<file path="src/rtl/gcm_auth_release_if.sv">
// Handshake/bus bundle for gcm_auth_release: plaintext in, tags in, released plaintext and status out.
// Vectors use [0:127] numbering so that bit 0 is the MSB.
interface gcm_auth_release_if #(
  parameter int DEPTH = 4
);
  localparam int CW = $clog2(DEPTH + 1);

  logic           start;
  logic           pt_valid;
  logic [0:127]   pt_block;
  logic           pt_ready;
  logic           tag_ready;
  logic [0:127]   computed_tag;
  logic [0:127]   expected_tag;
  logic           out_valid;
  logic [0:127]   out_block;
  logic           out_ready;
  logic           auth_ok;
  logic           auth_fail;
  logic           overflow;
  logic           timeout;
  logic           busy;
  logic [CW-1:0]  block_count;

  modport slave (
    input  start, pt_valid, pt_block, tag_ready, computed_tag, expected_tag, out_ready,
    output pt_ready, out_valid, out_block, auth_ok, auth_fail, overflow, timeout, busy, block_count
  );

  modport master (
    output start, pt_valid, pt_block, tag_ready, computed_tag, expected_tag, out_ready,
    input  pt_ready, out_valid, out_block, auth_ok, auth_fail, overflow, timeout, busy, block_count
  );
endinterface

</file>
<file path="src/rtl/gcm_auth_release.sv">
// Receive-side AES-GCM gate: buffers decrypted blocks and releases them only after a tag match.
// Optional COLLECT idle timeout enabled by defining GCM_AUTH_TIMEOUT_EN.
module gcm_auth_release #(
  parameter int DEPTH          = 4,
  parameter int TAG_BITS       = 128,
  parameter int TIMEOUT_CYCLES = 1024
) (
  input  logic                 clk_out,
  input  logic                 i_reset,
  gcm_auth_release_if.slave    bus
);
  localparam int AW = $clog2(DEPTH);
  localparam int CW = $clog2(DEPTH + 1);
  // Ones in bit positions 0..TAG_BITS-1 (the MSBs), which are the only ones compared.
  localparam logic [0:127] TAG_MASK = {128{1'b1}} << (128 - TAG_BITS);

  typedef enum logic [2:0] {
    IDLE    = 3'd0,
    COLLECT = 3'd1,
    COMPARE = 3'd2,
    RELEASE = 3'd3,
    FLUSH   = 3'd4,
    DONE    = 3'd5
  } state_t;

  state_t         state_r, next_s;
  logic [0:127]   mem_r [DEPTH];
  logic [AW-1:0]  wr_ptr_r, rd_ptr_r;
  logic [CW-1:0]  fill_r, count_r;
  logic [0:127]   comp_tag_r, exp_tag_r;
  logic           auth_ok_r, auth_fail_r, overflow_r;
  logic           full_s, empty_s, push_s, pop_s, out_valid_s, match_s, timeout_hit_s;

  assign full_s      = (fill_r == CW'(DEPTH));
  assign empty_s     = (fill_r == {CW{1'b0}});
  assign push_s      = (state_r == COLLECT) && bus.pt_valid && !full_s;
  assign out_valid_s = (state_r == RELEASE) && !empty_s;
  assign pop_s       = out_valid_s && bus.out_ready;
  // Constant-time compare: whole masked difference is reduced, overflow forces a mismatch.
  assign match_s     = !(|((comp_tag_r ^ exp_tag_r) & TAG_MASK)) && !overflow_r;

`ifdef GCM_AUTH_TIMEOUT_EN
  localparam int TW = (TIMEOUT_CYCLES > 2) ? $clog2(TIMEOUT_CYCLES) : 1;
  logic [TW-1:0] timer_r;
  logic          timeout_r;

  assign timeout_hit_s = (state_r == COLLECT) && !push_s && (timer_r == TW'(TIMEOUT_CYCLES - 1));

  // COLLECT idle timer, restarted on entry and on every accepted block
  always_ff @(posedge clk_out) begin
    if (i_reset || bus.start || (state_r != COLLECT) || push_s) begin
      timer_r <= {TW{1'b0}};
    end else if (timer_r != TW'(TIMEOUT_CYCLES - 1)) begin
      timer_r <= timer_r + TW'(1);
    end else begin
      timer_r <= timer_r;
    end
  end

  // Sticky timeout flag
  always_ff @(posedge clk_out) begin
    if (i_reset || bus.start) begin
      timeout_r <= 1'b0;
    end else if (timeout_hit_s && !bus.tag_ready) begin
      timeout_r <= 1'b1;
    end else begin
      timeout_r <= timeout_r;
    end
  end

  assign bus.timeout = timeout_r;
`else
  assign timeout_hit_s = 1'b0;
  assign bus.timeout   = 1'b0;
`endif

  // Next-state decode; a start pulse aborts whatever is in progress
  always_comb begin
    next_s = state_r;
    if (bus.start) begin
      next_s = COLLECT;
    end else begin
      case (state_r)
        IDLE:    next_s = IDLE;
        COLLECT: begin
          if (bus.tag_ready) begin
            next_s = COMPARE;
          end else if (timeout_hit_s) begin
            next_s = FLUSH;
          end else begin
            next_s = COLLECT;
          end
        end
        COMPARE: next_s = match_s ? RELEASE : FLUSH;
        RELEASE: next_s = empty_s ? DONE : RELEASE;
        FLUSH:   next_s = DONE;
        DONE:    next_s = DONE;
        default: next_s = IDLE;
      endcase
    end
  end

  // Block storage; contents never leave unless out_valid is set
  always_ff @(posedge clk_out) begin
    if (push_s && !i_reset && !bus.start) begin
      mem_r[wr_ptr_r] <= bus.pt_block;
    end
  end

  // State, FIFO pointers, tag latches and sticky flags
  always_ff @(posedge clk_out) begin
    if (i_reset) begin
      state_r     <= IDLE;
      wr_ptr_r    <= {AW{1'b0}};
      rd_ptr_r    <= {AW{1'b0}};
      fill_r      <= {CW{1'b0}};
      count_r     <= {CW{1'b0}};
      comp_tag_r  <= {128{1'b0}};
      exp_tag_r   <= {128{1'b0}};
      auth_ok_r   <= 1'b0;
      auth_fail_r <= 1'b0;
      overflow_r  <= 1'b0;
    end else if (bus.start) begin
      state_r     <= next_s;
      wr_ptr_r    <= {AW{1'b0}};
      rd_ptr_r    <= {AW{1'b0}};
      fill_r      <= {CW{1'b0}};
      count_r     <= {CW{1'b0}};
      comp_tag_r  <= {128{1'b0}};
      exp_tag_r   <= {128{1'b0}};
      auth_ok_r   <= 1'b0;
      auth_fail_r <= 1'b0;
      overflow_r  <= 1'b0;
    end else begin
      state_r <= next_s;
      if (push_s) begin
        wr_ptr_r <= wr_ptr_r + AW'(1);
        fill_r   <= fill_r + CW'(1);
        count_r  <= (count_r == CW'(DEPTH)) ? count_r : count_r + CW'(1);
      end else if (pop_s) begin
        rd_ptr_r <= rd_ptr_r + AW'(1);
        fill_r   <= fill_r - CW'(1);
      end else if (state_r == FLUSH) begin
        wr_ptr_r <= {AW{1'b0}};
        rd_ptr_r <= {AW{1'b0}};
        fill_r   <= {CW{1'b0}};
      end else begin
        fill_r <= fill_r;
      end
      if ((state_r == COLLECT) && bus.pt_valid && full_s) begin
        overflow_r <= 1'b1;
      end else begin
        overflow_r <= overflow_r;
      end
      if ((state_r == COLLECT) && bus.tag_ready) begin
        comp_tag_r <= bus.computed_tag;
        exp_tag_r  <= bus.expected_tag;
      end else begin
        comp_tag_r <= comp_tag_r;
      end
      if (state_r == COMPARE) begin
        auth_ok_r   <= match_s;
        auth_fail_r <= !match_s;
      end else if (timeout_hit_s && !bus.tag_ready) begin
        auth_fail_r <= 1'b1;
      end else begin
        auth_ok_r <= auth_ok_r;
      end
    end
  end

  assign bus.pt_ready    = (state_r == COLLECT) && !full_s;
  assign bus.out_valid   = out_valid_s;
  assign bus.out_block   = out_valid_s ? mem_r[rd_ptr_r] : {128{1'b0}};
  assign bus.auth_ok     = auth_ok_r;
  assign bus.auth_fail   = auth_fail_r;
  assign bus.overflow    = overflow_r;
  assign bus.busy        = (state_r == COLLECT) || (state_r == COMPARE) ||
                           (state_r == RELEASE) || (state_r == FLUSH);
  assign bus.block_count = count_r;
endmodule

</file>
<file path="src/flat_wrapper.sv">
// flat-port wrapper written by rule: the top's interface ports become plain ports
module gcm_auth_release_flat 
#(
  parameter int DEPTH          = 4,
  parameter int TAG_BITS       = 128,
  parameter int TIMEOUT_CYCLES = 1024
)
  (clk_out, i_reset, bus_start, bus_pt_valid, bus_pt_block, bus_tag_ready, bus_computed_tag, bus_expected_tag, bus_out_ready, bus_pt_ready, bus_out_valid, bus_out_block, bus_auth_ok, bus_auth_fail, bus_overflow, bus_timeout, bus_busy, bus_block_count);
  gcm_auth_release_if #(.DEPTH(DEPTH)) bus_i ();
  input  logic clk_out;
  input  logic i_reset;
  input wire logic [$bits(bus_i.start)-1:0] bus_start;
  input wire logic [$bits(bus_i.pt_valid)-1:0] bus_pt_valid;
  input wire logic [$bits(bus_i.pt_block)-1:0] bus_pt_block;
  input wire logic [$bits(bus_i.tag_ready)-1:0] bus_tag_ready;
  input wire logic [$bits(bus_i.computed_tag)-1:0] bus_computed_tag;
  input wire logic [$bits(bus_i.expected_tag)-1:0] bus_expected_tag;
  input wire logic [$bits(bus_i.out_ready)-1:0] bus_out_ready;
  output wire logic [$bits(bus_i.pt_ready)-1:0] bus_pt_ready;
  output wire logic [$bits(bus_i.out_valid)-1:0] bus_out_valid;
  output wire logic [$bits(bus_i.out_block)-1:0] bus_out_block;
  output wire logic [$bits(bus_i.auth_ok)-1:0] bus_auth_ok;
  output wire logic [$bits(bus_i.auth_fail)-1:0] bus_auth_fail;
  output wire logic [$bits(bus_i.overflow)-1:0] bus_overflow;
  output wire logic [$bits(bus_i.timeout)-1:0] bus_timeout;
  output wire logic [$bits(bus_i.busy)-1:0] bus_busy;
  output wire logic [$bits(bus_i.block_count)-1:0] bus_block_count;
  assign bus_i.start = bus_start;
  assign bus_i.pt_valid = bus_pt_valid;
  assign bus_i.pt_block = bus_pt_block;
  assign bus_i.tag_ready = bus_tag_ready;
  assign bus_i.computed_tag = bus_computed_tag;
  assign bus_i.expected_tag = bus_expected_tag;
  assign bus_i.out_ready = bus_out_ready;
  assign bus_pt_ready = bus_i.pt_ready;
  assign bus_out_valid = bus_i.out_valid;
  assign bus_out_block = bus_i.out_block;
  assign bus_auth_ok = bus_i.auth_ok;
  assign bus_auth_fail = bus_i.auth_fail;
  assign bus_overflow = bus_i.overflow;
  assign bus_timeout = bus_i.timeout;
  assign bus_busy = bus_i.busy;
  assign bus_block_count = bus_i.block_count;
  gcm_auth_release #(.DEPTH(DEPTH), .TAG_BITS(TAG_BITS), .TIMEOUT_CYCLES(TIMEOUT_CYCLES)) u_core (.clk_out(clk_out), .i_reset(i_reset), .bus(bus_i));
endmodule
</file>
<file path="config.mk">
export PLATFORM = asap7
export DESIGN_NAME = gcm_auth_release_flat
export DESIGN_NICKNAME = d
export VERILOG_FILES = /design/src/rtl/gcm_auth_release_if.sv /design/src/rtl/gcm_auth_release.sv /design/src/flat_wrapper.sv
export SDC_FILE = /design/constraint.sdc
export NUM_CORES = 1
export LEC_CHECK = 0
export BUFFER_PORTS_ARGS = -buffer_cell BUFx2_ASAP7_75t_R
export CORE_MARGIN = 1
export CORE_UTILIZATION = 47
export CORNER = TC
export CTS_CLUSTER_DIAMETER = 15
export DETAILED_ROUTE_END_ITERATION = 6
export PLACE_DENSITY_LB_ADDON = 0.08
export SYNTH_ARGS = -nofsm -noshare
export SYNTH_HDL_FRONTEND = slang
export SYNTH_SLANG_ARGS = --single-unit
export TNS_END_PERCENT = 100
</file>
<file path="constraint.sdc">
# times in ps, capacitances in fF
create_clock -name clk_out -period 305 [get_ports clk_out]
set_input_delay 61 -clock clk_out [delete_from_list [all_inputs] [get_ports clk_out]]
set_output_delay 61 -clock clk_out [all_outputs]
set_load 10 [all_outputs]
</file>
Word level (Yosys, flattened, before mapping):

Memories as Yosys holds them, arrays and structs flattened. A register that Yosys moved wholly into a read port is not among the register bits.
Cells that the tools add are included.

* RAM bits: 512
* input port bits: 390
* ROM bits: 0
* word-level logic and storage cells: 76
* register bits: 272
* latch bits: 0
* memories: 1

Memory list
* u_core.mem_r: depth 4, bits a word 128, read ports 1, clocked after memory_dff 1, wr ports 1, RTL line gcm_auth_release.sv:27 `logic [0:127] mem_r [DEPTH];`

* multiplexer cells: 18
* equality and inequality tests: 8
* $add $sub $neg: 5
* bitwise operators: 3
* shift operators: 0
* divide/modulo/power cells: 0
* multipliers: 0
* reduce and logical (&&, ||, !) cells: 30
* $lt $le $gt $ge: 0

Operators with widths (count)
* $mux W128: 1
* $reduce_or A128 Y1: 1
* $xor A128 B128 Y128: 1
* $mux W3: 5
* $mux W2: 7
* $eq A3 B3 Y1 const B: 4
* $pmux W3 S4: 1
* $logic_and A1 B1 Y1: 10
* $logic_not A1 Y1: 7
* $add A3 B1 Y3 const B: 2
* $eq A3 B2 Y1 const B: 2
* $reduce_and A2 Y1: 3
* $add A2 B1 Y2 const B: 2
* $mux W1: 4
* $reduce_bool A2 Y1: 2
* $reduce_or A2 Y1: 2
* $eq A3 B1 Y1 const B: 1
* $logic_not A3 Y1: 1
* $logic_or A1 B1 Y1: 3
* $reduce_bool A3 Y1: 1
* $sub A3 B1 Y3 const B: 1
* $ne A2 B1 Y1 const B: 1
* $not A1 Y1: 2

Logic depth before layout (Yosys ltp):

Gate-level depths: netlist (run 1).

* depth after elaboration: 8
* mapped depth: 9
* depth with buffers taken out: 7

Worst setup path after synthesis (run 1):

OpenSTA, ideal clock, no wires.

* path kind: flip-flop to output port
* from: register u_core.state_r[2]
* to: output port bus_out_block[118]
* buffers on the path: 3
* stages on the path, launching flop included: 8
* arrival: 295.5 ps
* slack: -51.5 ps
* cell sequence: DFFHQNx1 > BUFx2 > INVx1 > OR3x1 > NOR2x1 > BUFx2 > BUFx2 > OA21x2

* longest elaborated chain between the ends: 3

RTL lines
* from (decl): RTL line gcm_auth_release.sv:26 `state_t state_r, next_s;`
* from (signal assigned): RTL line gcm_auth_release.sv:124 `state_r <= next_s;`
* from (signal assigned): RTL line gcm_auth_release.sv:135 `state_r <= next_s;`
* $eq A3 B2 Y1: RTL line gcm_auth_release.sv:37 `assign out_valid_s = (state_r == RELEASE) && !empty_s;`
* $logic_and A1 B1 Y1: RTL line gcm_auth_release.sv:37
* named net bus_out_valid: RTL line flat_wrapper.sv:20 `output wire logic [$bits(bus_i.out_valid)-1:0] bus_out_valid;`
* $mux W128: RTL line gcm_auth_release.sv:174 `assign bus.out_block = out_valid_s ? mem_r[rd_ptr_r] : {128{1'b0}};`
* to (decl): RTL line flat_wrapper.sv:21 `output wire logic [$bits(bus_i.out_block)-1:0] bus_out_block;`

The timed path passes the listed nets, and every way through them passes these cells.

==> summary.txt, run 1 <==
Run status
  • Status: complete, but fails checks
  • Violations in the final reports: setup timing

Setup path
  • Max incr delay on CP: 77 ps
  • Highest-delay cell along the critical path: DFFHQNx3
  • Cells along the critical path: BUFx6f, BUFx24, OA211x2, OA21x2, BUFx3
  • CP max FO: 43
  • Worst setup SP type: flip-flop
  • CP required: 244 ps
  • Worst Path Arrival: 369 ps
  • Worst path top cell family by delay: buffers and inverters
  • Setup CP Type: reg -> out
  • Buf/Inv on CP: 3
  • CP endpoint kind: output pin

Place
  • Routability cong.: 0.573
  • Input/output buffers: 526
  • Hpwl dp: 9090 um

Synthesis
  • #FFs+latches synth: 786
  • Distinct cells, synth: 30
  • Simple logic cell fraction of the synthesized area: 19.3%
  • Post-synthesis compound-gate area fraction: 25.1%
  • Largest family of logic cells by synthesized area: compound AO/OA/AOI/OAI gates
  • Mapped Cells: 3,920
  • Fraction of the mapped netlist area in adder cells: 0%
  • Sequential share of the synthesized area: 44.4%
  • Syn nets: 4,310
  • XOR/XNOR Fraction of Synth Area: 3.39%
  • Post-synthesis average cell area: 0.132 um^2
  • Synth Warn #: 1
  • Netlist area before placement: 516 um^2

Power and ir drop
  • Power, Total: 7.02 mW
  • Leakage: 712 nW
  • Peak supply drop: 0.00560 V
  • Pwr per Cell Area: 10,500 nW/um^2

Finish
  • Synthesis-to-layout area growth: 30.2%
  • Commonest non-fill, non-tap cell in the layout: BUFx2
  • Share of cells above drive strength 1: 52.1%
  • Post-layout nets: 5,606
  • Most frequent cells in the layout: BUFx2 (1,079), DFFHQNx1 (784), AO21x1 (525)
  • Finished Core Util: 61.7%
  • N_diodes: 0
  • Fill cell count: 5,695

Detailed routing
  • Wirelength per Cell: 2.25 um
  • M4 wire len: 1230 um
  • DRT antenna net count: 0
  • DR vias/cell: 6.92
  • DRC: 0
  • Initial DRC Count: 961
  • Via count: 38,445
  • Routed wire length: 12,500 um
  • Wl on M2: 4770 um
  • M3 WL: 6030 um
  • DRT Pass-1 Iters: 4

Timing
  • Final setup fails: 713
  • Slew Viols, Final: 0
  • Fin crit period: 430 ps
  • Final hold violation count: 0
  • Maximum clock frequency: 2.32 GHz
  • Slew @ Worst Pin: 95.2 ps
  • Fin crit share: 141%
  • Slew HR: 70.3%
  • Layout Skew: 11.4 ps
  • Worst Setup Slack, final: -125 ps
  • RSZ-0062 raised after global routing: true

Die
  • Num rows: 122
  • Die area: 1230 um^2
  • Die Span Y: 35.1 um
  • Die Width: 35.1 um
  • Top-Level Pins: 528
  • Initial core utilization: 47.4%
  • Core area: 1090 um^2

Global route
  • GR Overflow Total: 0
  • First-pass GRT wire length: 18,800 um
  • Largest net degree at the start of global routing: 62
  • GRT Total Usage: 11.9%
  • Number of global-route vias before repair: 35,144

Clock tree
  • H-tree levels: 2
  • CTS tree: done
  • Max Buffers Root-to-Sink: 3
  • Cts bufs inserted: 44
  • Clock-pin slew of the registers on the worst-case setup and hold paths: 20 ps
  • Worst skew pair latency: 103 ps
  • CTS sink count: 786
  • Clock Tree Root: BUFx8

Min path
  • Hold WC Path Type: in -> reg

Run
  • Max Cap Viol: 0
==> final cells by class <==
cell class | count | area [um^2] | area share [%]
Clock inverter | 8 | 0.685 | 0.102
Tap cell | 306 | 8.92 | 1.33
Sequential cell | 786 | 229 | 34.2
Multi-Input combinational cell | 2481 | 265 | 39.4
Timing Repair Buffer | 1555 | 135 | 20.1
Tie cell | 1 | 0.0437 | 0.00652
Inverter | 347 | 15.3 | 2.27
Clock buffer | 70 | 17.1 | 2.55
==> worst paths after layout <==
path,start,endpoint,slack [ps],cells past startpoint
min,bus_expected_tag[6],u_core.exp_tag_r[121],6,3
max,flip-flop,bus_out_block[95],-125,5
max reg2reg,u_core.state_r[2],u_core.mem_r[2][65],-47,9
min reg2reg,u_core.bus.auth_fail,u_core.bus.auth_fail,70,2
==> synth_stat cells <==
cell | number | area [um^2]
AND2x2 | 8 | 0.700
AND3x1 | 7 | 0.612
AND3x2 | 1 | 0.102
AND4x1 | 6 | 0.612
AND5x1 | 1 | 0.117
AO21x1 | 525 | 45.9
AO221x1 | 15 | 2.19
AO222x2 | 3 | 0.525
AO22x1 | 14 | 1.84
AOI21x1 | 6 | 0.700
BUFx2 | 245 | 17.9
BUFx3 | 8 | 0.700
BUFx4f | 48 | 5.60
BUFx6f | 4 | 0.583
DFFHQNx1 | 786 | 229
INVx1 | 347 | 15.2
NAND2x1 | 522 | 45.7
NOR2x1 | 519 | 45.4
OA211x2 | 520 | 60.7
OA21x2 | 135 | 13.8
OA31x2 | 1 | 0.219
OAI21x1 | 5 | 0.583
OAI22x1 | 20 | 2.92
OR2x2 | 5 | 0.437
OR3x1 | 10 | 0.875
OR4x1 | 37 | 3.78
OR5x1 | 12 | 1.40
TIELOx1 | 1 | 0.0437
XNOR2x2 | 8 | 1.28
XOR2x2 | 101 | 16.2
==> flip-flops by register name (all words and copies together), names as in the netlist, named ones only <==
signal,cells
u_core.bus.overflow,1
u_core.bus.block_count,3
u_core.wr_ptr_r,2
u_core.fill_r,3
u_core.state_r,3
u_core.rd_ptr_r,2
u_core.bus.auth_fail,1
u_core.bus.auth_ok,1
u_core.exp_tag_r,128
u_core.mem_r,512
u_core.comp_tag_r,128
==> metrics by stage <==
step / TNS (ps) / worst slack (ps) / area (um^2) / instances / hold WS, ps
floorplan: -3607 / -16.2 / 548 / 3920 / 55.7
global placement: -4307 / -36.4 / 596 / 4787 / 68.7
detailed placement: -4842 / -39.0 / 596 / 4787 / 68.2
CTS: -20490 / -119 / 667 / 5536 / 0.00532
global route: -31102 / -133 / 671 / 5554 / 0.230
finish: -25053 / -125 / 671 / 5554 / 5.84
==> layer usage <==
layer / GRT usage [%] / share of wire [%]
M6: 0 / 0
M2: 27.0 / 38
M3: 24.3 / 48
M4: 3.74 / 9.8
M7: 0 / 0
M5: 3.13 / 3.9
==> timing repair <==
item | CTS | global route
setup buffers | 6 | 3
cloned | 0 | 3
endpoints found under the hold margin | 771 | 12
hold buffers | 665 | 12
pin swaps | 20 | 16
endpoints found under the setup margin | 525 | 722
gates resized for setup | 196 | 75
==> logic make-up (layout without fill, tap and decap cells) <==
group	Yosys count	count (layout)
AO/OA/AOI/OAI	1244	1244
AND/OR/NAND/NOR	1128	1128
flip-flops	786	786
buffers and inverters	652	1980
XOR/XNOR	109	109
other	1	1
==> tightest hold or removal path, cell delays in order <==
cell	delay, ps
BUFx2	15
BUFx2	17
OA211x2	30
==> power by group <==
part	internal [mW]	switching [mW]	leakage [nW]
registers	3.39	0.217	172
clock network	1.17	1.07	27.0
logic	0.766	0.402	514
Power figures use the tool's default switching activity.
==> inputs of run 2 (changes only) <==
--- a/config.mk
+++ b/config.mk
@@ -11,7 +11,7 @@
 export CORNER = TC
 export CTS_CLUSTER_DIAMETER = 15
 export DETAILED_ROUTE_END_ITERATION = 6
-export PLACE_DENSITY_LB_ADDON = 0.08
+export PLACE_DENSITY_LB_ADDON = 0.05
 export SYNTH_ARGS = -nofsm -noshare
 export SYNTH_HDL_FRONTEND = slang
 export SYNTH_SLANG_ARGS = --single-unit
==> run 2 against run 1 <==
  * Largest cell class unchanged
  * The flow still finishes with violations (setup timing)
  * First-iteration DRC count down 16%
  * Setup slack better by 1.6 ps
  * Sequential power about the same
==> summary.txt, run 2 (synthesis gave the netlist of run 1 again) <==
Finish
  • Commonest non-fill, non-tap cell in the layout: BUFx2
  • Post-layout nets: 5,632 (+0.46%)
  • Finished Core Util: 61.8% (+0.17 points)
  • Share of cells above drive strength 1: 52.4% (+0.26 points)
  • Reg with most FFs: u_core.mem_r
  • Most frequent cells in the layout: BUFx2 (1,129), DFFHQNx1 (784), AO21x1 (525)
  • N_diodes: 0 (unchanged)
  • Fill cell count: 5,770 (+1.3%)
  • Biggest regs: u_core.mem_r: 512 flops, u_core.comp_tag_r: 128 flops, u_core.exp_tag_r: 128 flops
  • Synthesis-to-layout area growth: 30.5%
  • Max FFs per register: 512 (unchanged)
  • Post-route cell area: 673 um^2 (+0.28%)
  • Multi-input logic area: 265 um^2 (about the same)
  • Register cell area after layout: 229 um^2 (unchanged)

Power and ir drop
  • Peak supply drop: 0.00625 V (+12%)
  • Pwr per Cell Area: 10,500 nW/um^2 (+0.11%)
  • Leakage: 711 nW (-0.15%)

Die
  • Core area: 1090 um^2 (unchanged)
  • Die area: 1230 um^2 (unchanged)
  • Num rows: 122 (unchanged)
  • Die Width: 35.1 um (unchanged)
  • Initial core utilization: 47.4% (unchanged)
  • Die Span Y: 35.1 um (unchanged)
  • Top-Level Pins: 528 (unchanged)

Place
  • Hpwl dp: 9080 um (about the same)
  • Place WS: -41.3 ps (-2.26 ps)
  • Dpl cell area: 597 um^2 (+0.28%)
  • Input/output buffers: 526 (unchanged)
  • Routability cong.: 0.599 (+4.5%)

Detailed routing
  • Initial DRC Count: 811 (-16%)
  • DRC: 0 (unchanged)
  • Wl on M2: 4850 um (+1.7%)
  • Routed wire length: 12,500 um (-0.53%)
  • M4 wire len: 1180 um (-4.3%)
  • DRT Pass-1 Iters: 5 (+1)
  • M3 WL: 5940 um (-1.6%)
  • DR vias/cell: 6.90 (-0.27%)
  • Via count: 38,541 (+0.25%)
  • Wirelength per Cell: 2.23 um (-1.1%)
  • DRT antenna net count: 0 (unchanged)

Setup path
  • Setup CP Type: reg -> out
  • CP endpoint kind: output pin
  • CP required: 244 ps (about the same)
  • Worst setup SP type: flip-flop
  • Reg2Reg Depth: 7 (-2)
  • Worst Path Arrival: 368 ps (-2 ps)
  • CP max FO: 24 (-44%)
  • Crit Reg-Reg Endpoint: u_core.bus.auth_fail
  • Worst reg-to-reg setup slack: -44 ps (+3 ps)
  • Worst R2R Start: u_core.comp_tag_r[21]

Timing
  • Worst Setup Slack, final: -124 ps (+1.64 ps)
  • Slew HR: 43.0% (-27 points)
  • Fin crit share: 141% (-0.54 points)
  • Slew Viols, Final: 0 (unchanged)
  • Slew @ Worst Pin: 183 ps (+87.4 ps)
  • Sum Neg Setup Slack: -22,812 ps (+2241 ps)
  • Maximum clock frequency: 2.33 GHz (+0.38%)
  • RSZ-0062 raised after global routing: true
  • Final hold violation count: 0 (unchanged)
  • Fin crit period: 429 ps (-1.64 ps)
  • Final setup fails: 668 (-6.3%)
  • Layout Skew: 11.0 ps (-0.415 ps)

Global route
  • GRT Total Usage: 11.9% (-0.036 points)
  • First-pass GRT wire length: 18,800 um (about the same)
  • GR Overflow Total: 0 (unchanged)
  • Largest net degree at the start of global routing: 86 (+39%)
  • Number of global-route vias before repair: 35,181 (+0.11%)

Run
  • Max Cap Viol: 0 (unchanged)

Clock tree
  • CTS sink count: 786 (unchanged)
  • Clock Tree Root: BUFx8
  • Clock-pin slew of the registers on the worst-case setup and hold paths: 16 ps (-4 ps)
  • Max Buffers Root-to-Sink: 3 (unchanged)
  • H-tree levels: 2 (unchanged)
  • Cts bufs inserted: 44 (unchanged)
  • CTS tree: done
  • Worst skew pair latency: 104 ps (about the same)

Run status
  • Status: complete, but fails checks
  • Violations in the final reports: setup timing

Min path
  • Hold Path Origin: bus_expected_tag[61]
  • Hold WC Path Type: in -> reg
  • Hold endpoint: u_core.exp_tag_r[66]
  • Worst hold path cell count: 3 (unchanged)
## run 2: changes by cell type in the layout (fill, tap and decap cells not counted), sizes merged
cell  previous run  this run
INV            355       352
BUF           1625      1657
## run 2: through the flow
step | hold WS, ps | total power, mW | cells
after floorplan | 55.7 | 4.52 | 3920
after global placement | 71.0 | 4.72 | 4779
after detailed placement | 71.2 | 4.73 | 4779
after CTS | 0.0454 | 7.08 | 5568
after global routing | 0.0569 | 7.23 | 5583
final | 8.51 | 7.05 | 5583
## run 2: final cells by class
class,count,area share [%]
tie cells,1,0.00650
clock inverters,5,0.0801
flip-flops and latches,786,34.1
well taps,306,1.33
repair buffers,1581,20.3
multi-input cells,2481,39.3
clock buffers,76,2.60
inverters,347,2.27
## run 2: worst max path at each step
stage | start | to | slack [ps] | cells after the start
floorplan | u_core.comp_tag_r[21] | u_core.state_r[0] | -16 | 7
global placement | u_core.exp_tag_r[75] | u_core.state_r[0] | -38 | 7
detailed placement | u_core.comp_tag_r[75] | u_core.state_r[0] | -41 | 7
CTS | flip-flop | bus_out_block[123] | -126 | 6
global route | flip-flop | bus_out_block[119] | -137 | 6
finish | flip-flop | bus_out_block[118] | -124 | 6
## run 2: per-layer routing
metal / vias to the layer above / share of wire [%] / GRT usage [%]
M7: - / 0 / 0
M6: 0 / 0 / 0
M5: 2 / 4.0 / 3.07
M4: 338 / 9.4 / 3.82
M3: 1697 / 48 / 24.1
M2: 20740 / 39 / 27.0
M1: 15764 / - / -
## run 2: what timing repair did
item / CTS / global route
gates resized for setup: 172 / 29
hold buffers: 706 / 13
setup endpoints to repair: 550 / 762
pin swaps: 0 / 9
setup buffers: 2 / 1
endpoints found under the hold margin: 772 / 13
cloned: 0 / 1
## run 2: power by group
part           total (mW)  switching [mW]  internal (mW)
combinational        1.18           0.402          0.778
sequential           3.61           0.217           3.40
clock                2.26            1.08           1.18
## run 2: worst max-delay path: stages (launching register included)
cell      delay [ps]
DFFHQNx3          77
BUFx10            34
BUFx12f           35
NAND2x1           14
OA211x2           28
OA21x2            22
BUFx3             29
==> inputs of run 3 (changes only) <==
--- a/config.mk
+++ b/config.mk
@@ -5,7 +5,7 @@
 export SDC_FILE = /design/constraint.sdc
 export NUM_CORES = 1
 export LEC_CHECK = 0
-export BUFFER_PORTS_ARGS = -buffer_cell BUFx2_ASAP7_75t_R
+export BUFFER_PORTS_ARGS = -buffer_cell BUFx4_ASAP7_75t_R
 export CORE_MARGIN = 1
 export CORE_UTILIZATION = 47
 export CORNER = TC
==> run 3 against run 2 <==
  * The run still ends with setup timing unresolved
  * Routed wire length grew 6.2%
  * Via count increased by 1.6%
  * Register-to-register slack hardly changed
  * Maximum frequency fell by 1.7%
  * Largest power group unchanged
  * Cell area increased by 4.3%
  * Combinational power is essentially flat
  * Total power is 0.82% higher
  * Clock skew grew 0.51 ps
  * Die area stayed put
==> summary.txt, run 3 (synthesis gave the netlist of run 1 again) <==
Power and ir drop
  • Leakage: 814 nW (+14%)
  • Power, Total: 7.11 mW (+0.82%)
  • Peak supply drop: 0.00567 V (-9.3%)
  • Pwr per Cell Area: 10,100 nW/um^2 (-3.4%)

Die
  • Die Span Y: 35.1 um (unchanged)
  • Die Width: 35.1 um (unchanged)
  • Initial core utilization: 47.4% (unchanged)
  • Top-Level Pins: 528 (unchanged)
  • Die area: 1230 um^2 (unchanged)
  • Core area: 1090 um^2 (unchanged)
  • Num rows: 122 (unchanged)

Finish
  • Non-Filler Instances: 5,490 (-1.7%)
  • Finished Core Util: 64.5% (+2.7 points)
  • Post-layout nets: 5,541 (-1.6%)
  • Most frequent cells in the layout: DFFHQNx1 (784), AO21x1 (525), OA211x2 (520)
  • Synthesis-to-layout area growth: 36.2%
  • Fill cell count: 5,766 (-0.069%)
  • Max FFs per register: 512 (unchanged)
  • Reg with most FFs: u_core.mem_r
  • Share of cells above drive strength 1: 52.6% (+0.21 points)
  • Post-route cell area: 702 um^2 (+4.3%)
  • Commonest non-fill, non-tap cell in the layout: DFFHQNx1
  • Biggest regs: u_core.mem_r: 512 flops, u_core.comp_tag_r: 128 flops, u_core.exp_tag_r: 128 flops
  • N_diodes: 0 (unchanged)

Min path
  • Hold WC Path Type: in -> reg

Detailed routing
  • DRT Pass-1 Iters: 4 (-1)
  • Initial DRC Count: 930 (+15%)
  • DRT antenna net count: 0 (unchanged)
  • Wirelength per Cell: 2.41 um (+8.0%)
  • Routed wire length: 13,200 um (+6.2%)
  • DRC: 0 (unchanged)
  • DR vias/cell: 7.13 (+3.3%)
  • Via count: 39,162 (+1.6%)

Global route
  • Number of global-route vias before repair: 34,480 (-2.0%)
  • First-pass GRT wire length: 18,700 um (-0.35%)
  • Largest net degree at the start of global routing: 85 (-1.2%)
  • GR Overflow Total: 0 (unchanged)
  • GRT Total Usage: 11.9% (about the same)

Clock tree
  • CTS sink count: 786 (unchanged)
  • Max Buffers Root-to-Sink: 3 (unchanged)
  • Cts bufs inserted: 45 (+2.3%)
  • CTS tree: done
  • H-tree levels: 2 (unchanged)
  • Clock Tree Root: BUFx8
  • Worst skew pair latency: 106 ps (+2 ps)
  • Clock-pin slew of the registers on the worst-case setup and hold paths: 18 ps (+2 ps)

Timing
  • Worst Setup Slack, final: -131 ps (-7.21 ps)
  • Layout Skew: 11.5 ps (+0.511 ps)
  • Fin crit share: 143% (+2.4 points)
  • Slew HR: 46.8% (+3.8 points)
  • Final hold violation count: 0 (unchanged)
  • RSZ-0062 raised after global routing: true
  • Slew Viols, Final: 0 (unchanged)
  • Final setup fails: 825 (+24%)
  • Fin crit period: 436 ps (+7.21 ps)
  • Maximum clock frequency: 2.29 GHz (-1.7%)
  • Slew @ Worst Pin: 170 ps (-12.2 ps)

Run status
  • Violations in the final reports: setup timing
  • Status: complete, but fails checks

Setup path
  • Worst setup SP type: flip-flop
  • Setup CP Type: reg -> out
  • CP endpoint kind: output pin
  • CP required: 244 ps (about the same)
  • Highest-delay cell along the critical path: DFFHQNx3
  • Buf/Inv on CP: 5 (+2)
  • CP max FO: 19 (-21%)
  • Worst Path Arrival: 375 ps (+7 ps)
  • Cells along the critical path: BUFx12f, BUFx3, BUFx6f, BUFx16f, NAND2x1, OA211x2, OA21x2, BUFx6f
  • Worst path top cell family by delay: buffers and inverters
  • Most common cell on crit path: BUFx6f
  • Max incr delay on CP: 80 ps (+3 ps)

Place
  • Routability cong.: 0.591 (-1.2%)
  • Hpwl dp: 9320 um (+2.6%)
  • Dpl cell area: 615 um^2 (+2.9%)
  • Placed Instances: 4,803 (+0.50%)
  • Input/output buffers: 526 (unchanged)
  • Place WS: -39.4 ps (+1.86 ps)

Run
  • Max Cap Viol: 0 (unchanged)
run 3: cell types whose count changed in the layout (fill, tap and decap cells not counted), moves of 33 or more:
cell / change
BUFx3: -85
BUFx4: +399
BUFx2: -613
NAND2x1: -33
BUFx12f: +54
NAND2x2: +33
BUFx6f: +154
run 3: worst paths after layout:
kind / from / endpoint / slack, ps / depth (start not counted)
setup / recovery: flip-flop / bus_out_block[107] / -131 / 8
hold / removal: bus_pt_block[112] / u_core.mem_r[3][112] / 7 / 3
setup reg to reg: u_core.exp_tag_r[21] / u_core.bus.auth_fail / -45 / 7
hold reg to reg: u_core.bus.auth_fail / u_core.bus.auth_fail / 70 / 2
run 3: timing repair:
item / in CTS / in global routing
hold buffers: 485 / 20
cloned: 7 / 47
pin swaps: 5 / 82
gates resized for setup: 159 / 324
endpoints found under the hold margin: 771 / 38
setup buffers: 8 / 42
endpoints found under the setup margin: 503 / 772
run 3: where the power goes:
part / internal, mW / leakage [nW] / total, mW / switching, mW
registers: 3.40 / 172 / 3.62 / 0.227
logic: 0.803 / 615 / 1.20 / 0.395
clock network: 1.20 / 27.6 / 2.29 / 1.09
total: 5.40 / 814 / 7.11 / 1.71
run 3: cell type report:
| type | count | area [um^2] | share of cell area, % |
|---|---|---|---|
| Multi-Input combinational cell | 2481 | 268 | 38.1 |
| Timing Repair Buffer | 1489 | 163 | 23.2 |
| Tap cell | 306 | 8.92 | 1.27 |
| Tie cell | 1 | 0.0437 | 0.00623 |
| Clock buffer | 73 | 17.7 | 2.51 |
| Sequential cell | 786 | 229 | 32.6 |
| Inverter | 347 | 15.3 | 2.17 |
| Clock inverter | 7 | 0.612 | 0.0872 |
run 3: stage by stage:
stage / hold slack, ps / TNS (ps)
2_1_floorplan: 55.7 / -3607
3_3_place_gp: 70.8 / -5142
3_5_place_dp: 70.5 / -5612
4_1_cts: 0.0605 / -20970
5_1_grt: -0.726 / -31529
6_report: 7.07 / -25629
run 3: routing by layer:
metal  track usage (%)  routed length (um)  vias to the layer above
M1                   -                   -                    15580
M2                27.5                5120                    21258
M3                23.7                6250                     1953
M4                3.92                1360                      361
M5                2.94                 492                        8
M6                   0                   3                        2
M7              0.0495                   5                        -
run 3: worst min-delay path: cells and delay by family:
kind | cells | cell delay (ps)
buf+inv | 2 | 42
compound gates | 1 | 21
